<file path="src/rtl/keypad_pkg.sv">
// Shared types and constants for the 4x4 keypad encoder.
// Holds the scan FSM encoding and the row priority helper.
package keypad_pkg;

    localparam int NUM_ROWS = 4;
    localparam int NUM_COLS = 4;
    localparam int CODE_W   = 4;

    localparam logic [NUM_COLS-1:0] COL_RESET = 4'b1110;

    typedef enum logic [1:0] {
        SCAN,
        PRESS_DEB,
        HOLD,
        REL_DEB
    } state_e;

    // Index of the lowest active-low row; only meaningful when one is low.
    function automatic logic [1:0] lowest_low(input logic [NUM_ROWS-1:0] row);
        logic [1:0] idx;
        idx = 2'd3;
        for (int i = NUM_ROWS - 1; i >= 0; i--) begin
            if (!row[i]) idx = 2'(i);
        end
        return idx;
    endfunction

endpackage

</file>
<file path="src/rtl/keypad_tick_gen.sv">
// Free-running divider producing a one-cycle scan tick.
// Tick fires on the last count so the first one lands SCAN_DIV cycles after reset.
module keypad_tick_gen #(
    parameter int SCAN_DIV = 10000
) (
    input  logic clk_i,
    input  logic rst_i,
    output logic tick_o
);

    localparam int CW = (SCAN_DIV > 1) ? $clog2(SCAN_DIV) : 1;
    localparam logic [CW-1:0] LAST = CW'(SCAN_DIV - 1);

    logic [CW-1:0] cnt_q;
    logic [CW-1:0] cnt_d;

    // Wrap the counter at the end of each scan period.
    always_comb begin
        cnt_d = cnt_q + 1'b1;
        if (cnt_q == LAST) cnt_d = '0;
    end

    // Counter register with synchronous reset.
    always_ff @(posedge clk_i) begin
        if (rst_i) cnt_q <= '0;
        else       cnt_q <= cnt_d;
    end

    assign tick_o = (cnt_q == LAST);

endmodule

</file>
<file path="src/rtl/keypad_matrix_encoder.sv">
// 4x4 keypad scanner with press/release debounce.
// Replaces a 74C922-style encoder: latched code on {D,C,B,A}, E while held.
module keypad_matrix_encoder
    import keypad_pkg::*;
#(
    parameter int SCAN_DIV       = 10000,
    parameter int DEBOUNCE_TICKS = 4
) (
    input  logic                CLK,
    input  logic                RESET,
    input  logic [NUM_ROWS-1:0] ROW,
    output logic [NUM_COLS-1:0] COL,
    output logic                A,
    output logic                B,
    output logic                C,
    output logic                D,
    output logic                E
);

    localparam int DW = $clog2(DEBOUNCE_TICKS + 1);
    localparam logic [DW-1:0] DEB_LAST = DW'(DEBOUNCE_TICKS - 1);

    logic                tick;
    logic [NUM_ROWS-1:0] sync1_q;
    logic [NUM_ROWS-1:0] sync2_q;
    state_e              state_q;
    logic [1:0]          col_q;
    logic [1:0]          cand_row_q;
    logic [1:0]          cand_col_q;
    logic [DW-1:0]       deb_cnt_q;
    logic [CODE_W-1:0]   code_q;
    logic                e_q;
    logic                any_low;
    logic                row_low;

    keypad_tick_gen #(
        .SCAN_DIV(SCAN_DIV)
    ) u_tick (
        .clk_i (CLK),
        .rst_i (RESET),
        .tick_o(tick)
    );

    // Two-flop synchronizer for the asynchronous row lines.
    always_ff @(posedge CLK) begin
        if (RESET) begin
            sync1_q <= '1;
            sync2_q <= '1;
        end else begin
            sync1_q <= ROW;
            sync2_q <= sync1_q;
        end
    end

    assign any_low = ~&sync2_q;
    assign row_low = ~sync2_q[cand_row_q];

    // Scan/debounce FSM; all decisions happen on tick cycles only.
    always_ff @(posedge CLK) begin
        if (RESET) begin
            state_q    <= SCAN;
            col_q      <= '0;
            cand_row_q <= '0;
            cand_col_q <= '0;
            deb_cnt_q  <= '0;
            code_q     <= '0;
            e_q        <= 1'b0;
        end else if (tick) begin
            unique case (state_q)
                SCAN: begin
                    if (any_low) begin
                        cand_row_q <= lowest_low(sync2_q);
                        cand_col_q <= col_q;
                        deb_cnt_q  <= '0;
                        state_q    <= PRESS_DEB;
                    end else begin
                        col_q <= col_q + 1'b1;
                    end
                end
                PRESS_DEB: begin
                    if (row_low) begin
                        if (deb_cnt_q == DEB_LAST) begin
                            code_q  <= {cand_row_q, cand_col_q};
                            e_q     <= 1'b1;
                            state_q <= HOLD;
                        end else begin
                            deb_cnt_q <= deb_cnt_q + 1'b1;
                        end
                    end else begin
                        col_q   <= col_q + 1'b1;
                        state_q <= SCAN;
                    end
                end
                HOLD: begin
                    if (!row_low) begin
                        deb_cnt_q <= '0;
                        state_q   <= REL_DEB;
                    end
                end
                REL_DEB: begin
                    if (!row_low) begin
                        if (deb_cnt_q == DEB_LAST) begin
                            e_q     <= 1'b0;
                            col_q   <= col_q + 1'b1;
                            state_q <= SCAN;
                        end else begin
                            deb_cnt_q <= deb_cnt_q + 1'b1;
                        end
                    end else begin
                        state_q <= HOLD;
                    end
                end
                default: state_q <= SCAN;
            endcase
        end
    end

    assign COL          = ~(4'b0001 << col_q);
    assign {D, C, B, A} = code_q;
    assign E            = e_q;

endmodule

</file>
<file path="config.mk">
export PLATFORM = ihp-sg13g2
export DESIGN_NAME = keypad_matrix_encoder
export DESIGN_NICKNAME = d
export VERILOG_FILES = /design/src/rtl/keypad_pkg.sv /design/src/rtl/keypad_tick_gen.sv /design/src/rtl/keypad_matrix_encoder.sv
export SDC_FILE = /design/constraint.sdc
export NUM_CORES = 1
export LEC_CHECK = 0
export BUFFER_PORTS_ARGS = -buffer_cell sg13g2_buf_2
export CAP_MARGIN = 30
export CORE_MARGIN = 20
export CORE_UTILIZATION = 30
export DETAILED_ROUTE_END_ITERATION = 10
export GPL_TIMING_DRIVEN = 0
export SLEW_MARGIN = 20
export SYNTH_ARGS = -nofsm -noshare
export SYNTH_HDL_FRONTEND = slang
export SYNTH_SLANG_ARGS = --single-unit
export TNS_END_PERCENT = 1
</file>
<file path="constraint.sdc">
create_clock -name CLK -period 2.2 [get_ports CLK]
set_input_delay 0.22 -clock CLK [delete_from_list [all_inputs] [get_ports CLK]]
set_output_delay 0.22 -clock CLK [all_outputs]
set_load 0.03 [all_outputs]
</file>
==> qor.yml <==
hold_path:
  min_to: "sync1_q[1]$_SDFF_PP1_"
  hold_path_class: "in2reg"
  hold_start: "ROW[1]"
  whs_path_depth: 2
floorplan:
  io_pins: 15
  die_w_um: 145
  tapCellCount: 0
  rows: 27
  start_util_pct: 31.0
  die-height_um: 145
  die-area_um2: 21100
  core_region_area_um2: 10700
synth:
  yosys_warnings: 1
  ys_types: 26
  syn_area_per_cell_um2: 17.9
  synth_seq_cells: 38
  yosysSeqAreaShare_pct: 56.0
  netlist_area_um2: 3330
  synth_cells: 186
sta:
  setup-tns-final_ns: 0
  fmax_mhz: 648
  tightest_slew_ns: 0.344
  skew_ns: 0.00387
  drv_fanout: 0
  fin_crit_sh_pct: 70.2
  finalHoldViolCount: 0
  finalSetupViolations: 0
  drv_slew: 0
  max_slew_margin_pct: 86.3
  period_minus_slack_ns: 1.54
  rsz0062_at_grt: "no"
power:
  seqPwrFrac_pct: 73.4
  power.clock.fraction_pct: 23.7
  peakVddDrop_mv: 2.41
  power_density_nw_per_um2: 328
  cellLeakagePower_nw: 436
  switching_power_w: 0.000177
  p_sw_share_pct: 13.9
  pwr-share-comb_pct: 2.9
  intPower_w: 0.00110
placement:
  place_congestion: 0.478
  portBuffers: 14
  dpl_cell_area_um2: 3750
  dp_hpwl_mm: 3.58
final_layout:
  final_cell_area_um2: 3890
  drive_above_1_share_pct: 10.3
  fillers: 700
  area_delta_synth_final_pct: 17.0
  diodes: 0
  final_nets: 258
flow_run:
  cap_violations: 0
clock_network:
  cts_setup_buffers: 0
  post_cts_resized: 0
  numCtsBuffers: 9
  h-tree-depth: 3
  clock_sinks: 38
  cts_buffer_depth: 2
  cts_tree: "done"
  path_clk_slew_ns: 0.04
  cts_root_buf: "buf_4"
  clk-insertion-delay-late_ns: 0.23
  ctsHoldBuffers: 0
global_route:
  metal4_usage_pct: 0
  grt_busiest_layer: "Metal2"
  grt_pass1_vias: 1375
  grt_max_degree: 9
  antenna_found_initial: 0
  gr-usage-metal3_pct: 5.76
  metal2_usage_pct: 8.19
  grt_use_total_pct: 3.42
  grt-ovfl-total: 0
  grt_first_pass_wirelength_mm: 7.88
route:
  drt_iter0_markers: 39
  drc: 0
  totalWireLength_mm: 4.79
  ant_nets: 0
  drtPass1Iterations: 4
  vias_per_cell: 5.27
  routedWlPerCell_um: 19.0
  via_count: 1329
critical_path:
  slowest_stage: "nor4_1"
  rr_worst_depth: 6
  rr_endpoint: "deb_cnt_q[1]$_SDFFE_PP0P_"
  ff2ff_setup_slack_ns: 0.66
  startpoint_type: "flop"
  r2r-start: "u_tick.cnt_q[0]$_SDFF_PP0_"
  crit_required_ns: 2.31
  worst-path-max-fanout: 8
  crit_chain: "and4_1, buf_8, nand4_1, nor4_1, and2_1, a21o_1"
  critPathMaxStageDelay_ns: 0.32
  worstPathArrival_ns: 1.66
  critical_path_class: "reg2reg"
  end_kind: "flop"
status:
  status: "finished, final reports clean"
==> how the worst max path moves through the flow <==
stage | startpoint | endpoint | slack (ns) | cells after the start
3_3_place_gp | u_tick.cnt_q[0]$_SDFF_PP0_ | code_q[0]$_SDFFE_PP0P_ | 0.66 | 6
4_1_cts | u_tick.cnt_q[0]$_SDFF_PP0_ | code_q[2]$_SDFFE_PP0P_ | 0.65 | 6
3_5_place_dp | u_tick.cnt_q[0]$_SDFF_PP0_ | code_q[0]$_SDFFE_PP0P_ | 0.67 | 6
2_1_floorplan | u_tick.cnt_q[1]$_SDFF_PP0_ | deb_cnt_q[1]$_SDFFE_PP0P_ | 0.88 | 6
6_report | u_tick.cnt_q[0]$_SDFF_PP0_ | deb_cnt_q[1]$_SDFFE_PP0P_ | 0.66 | 6
5_1_grt | u_tick.cnt_q[0]$_SDFF_PP0_ | code_q[1]$_SDFFE_PP0P_ | 0.53 | 6
==> metal layers <==
layer	routed length, um	share of wire (%)	vias to the layer above
Metal4	69	1.4	0
Metal5	0	0	-
Metal2	2500	52	563
Metal3	2220	46	16
Metal1	-	-	750
==> critical path: cells and delay by family, from the launching register on <==
family / cells / cell delay [ns]
DFF: 1 / 0.23
AOI/OAI and AO/OA: 1 / 0.11
and+or+nand+nor: 4 / 0.99
buffers and inverters: 1 / 0.09
==> synth_stat cells, drive strengths merged <==
cell / number / area (um^2)
dfrbpq: 38 / 1860
nand2: 23 / 167
nor2: 17 / 123
a21oi: 14 / 127
nand2b: 14 / 127
nand3: 9 / 81.6
xor2: 9 / 131
or2: 8 / 72.6
buf: 7 / 67.1
inv: 7 / 38.1
nor3: 6 / 54.4
and4: 5 / 72.6
xnor2: 5 / 72.6
a21o: 4 / 50.8
nand4: 4 / 43.5
and2: 3 / 27.2
mux2: 3 / 54.4
nor4: 3 / 54.4
and3: 2 / 25.4
a22oi: 1 / 10.8
mux4: 1 / 38.1
nor2b: 1 / 9.07
o21ai: 1 / 9.07
tiehi: 1 / 7.26
==> cell usage in the layout (no fill, tap or decap), types with 6 or more instances in the layout <==
master / netlist / final
nor3_1: 6 / 6
buf_2: 0 / 14
a21oi_1: 14 / 14
tiehi: 1 / 38
buf_1: 6 / 10
inv_1: 7 / 9
nand2b_1: 14 / 14
or2_1: 8 / 8
dfrbpq_1: 38 / 38
buf_4: 0 / 9
nand2_1: 23 / 23
nor2_1: 17 / 17
nand3_1: 9 / 9
xor2_1: 9 / 9
==> logic make-up (layout without fill, tap and decap cells) <==
family                    count (synthesis)  count (layout)  share of synthesized area, %
muxes                                     4               4                          2.78
other                                     1              38                         0.218
DFF                                      38              38                          56.0
xor gates and xnor gates                 14              14                          6.11
buffers and inverters                    14              43                          3.16
and+or+nand+nor                          95              95                          25.8
AOI/OAI and AO/OA                        20              20                          5.95
==> stage by stage <==
| step | worst slack, ns | utilization [%] | hold WS [ns] | std cells | total power (W) |
|---|---|---|---|---|---|
| after CTS | 0.649 | 36.3 | 0.143 | 252 | 0.00129 |
| final | 0.656 | 36.3 | 0.152 | 252 | 0.00127 |
| after detailed placement | 0.669 | 35.0 | 0.269 | 241 | 0.000982 |
| after global placement | 0.658 | 34.7 | 0.269 | 237 | 0.000979 |
| after floorplan | 0.878 | - | 0.265 | 223 | 0.000971 |
| after global routing | 0.533 | 36.3 | 0.129 | 252 | 0.00132 |
==> cell type report <==
type | count | area (um^2) | area share, %
tie | 38 | 276 | 7.09
clock buffer | 9 | 131 | 3.36
timing repair buffer | 18 | 156 | 4.01
clock inverter | 2 | 10.9 | 0.280
sequential | 38 | 1860 | 47.8
inverter | 7 | 38.1 | 0.979
buffer | 7 | 67.1 | 1.72
multi-input combinational | 133 | 1350 | 34.7
==> flip-flops by register name, indices dropped and copies added, names as in the netlist <==
| signal | count |
|---|---|
| sync1_q | 4 |
| sync2_q | 4 |
| E | 1 |
| u_tick.cnt_q | 14 |
| cand_row_q | 2 |
| deb_cnt_q | 3 |
| state_q | 2 |
| code_q | 4 |
| col_q | 2 |
| cand_col_q | 2 |
==> power by group through the flow <==
stage	combinational (W)	clock (W)	sequential [W]
final	0.0000364	0.000302	0.000936
after floorplan	0.0000258	0	0.000945
after CTS	0.0000359	0.000314	0.000936
after global placement	0.0000332	0	0.000946
after detailed placement	0.0000357	0	0.000946
after global routing	0.0000411	0.000348	0.000936
No activity file was read; power rests on OpenSTA's default activity.
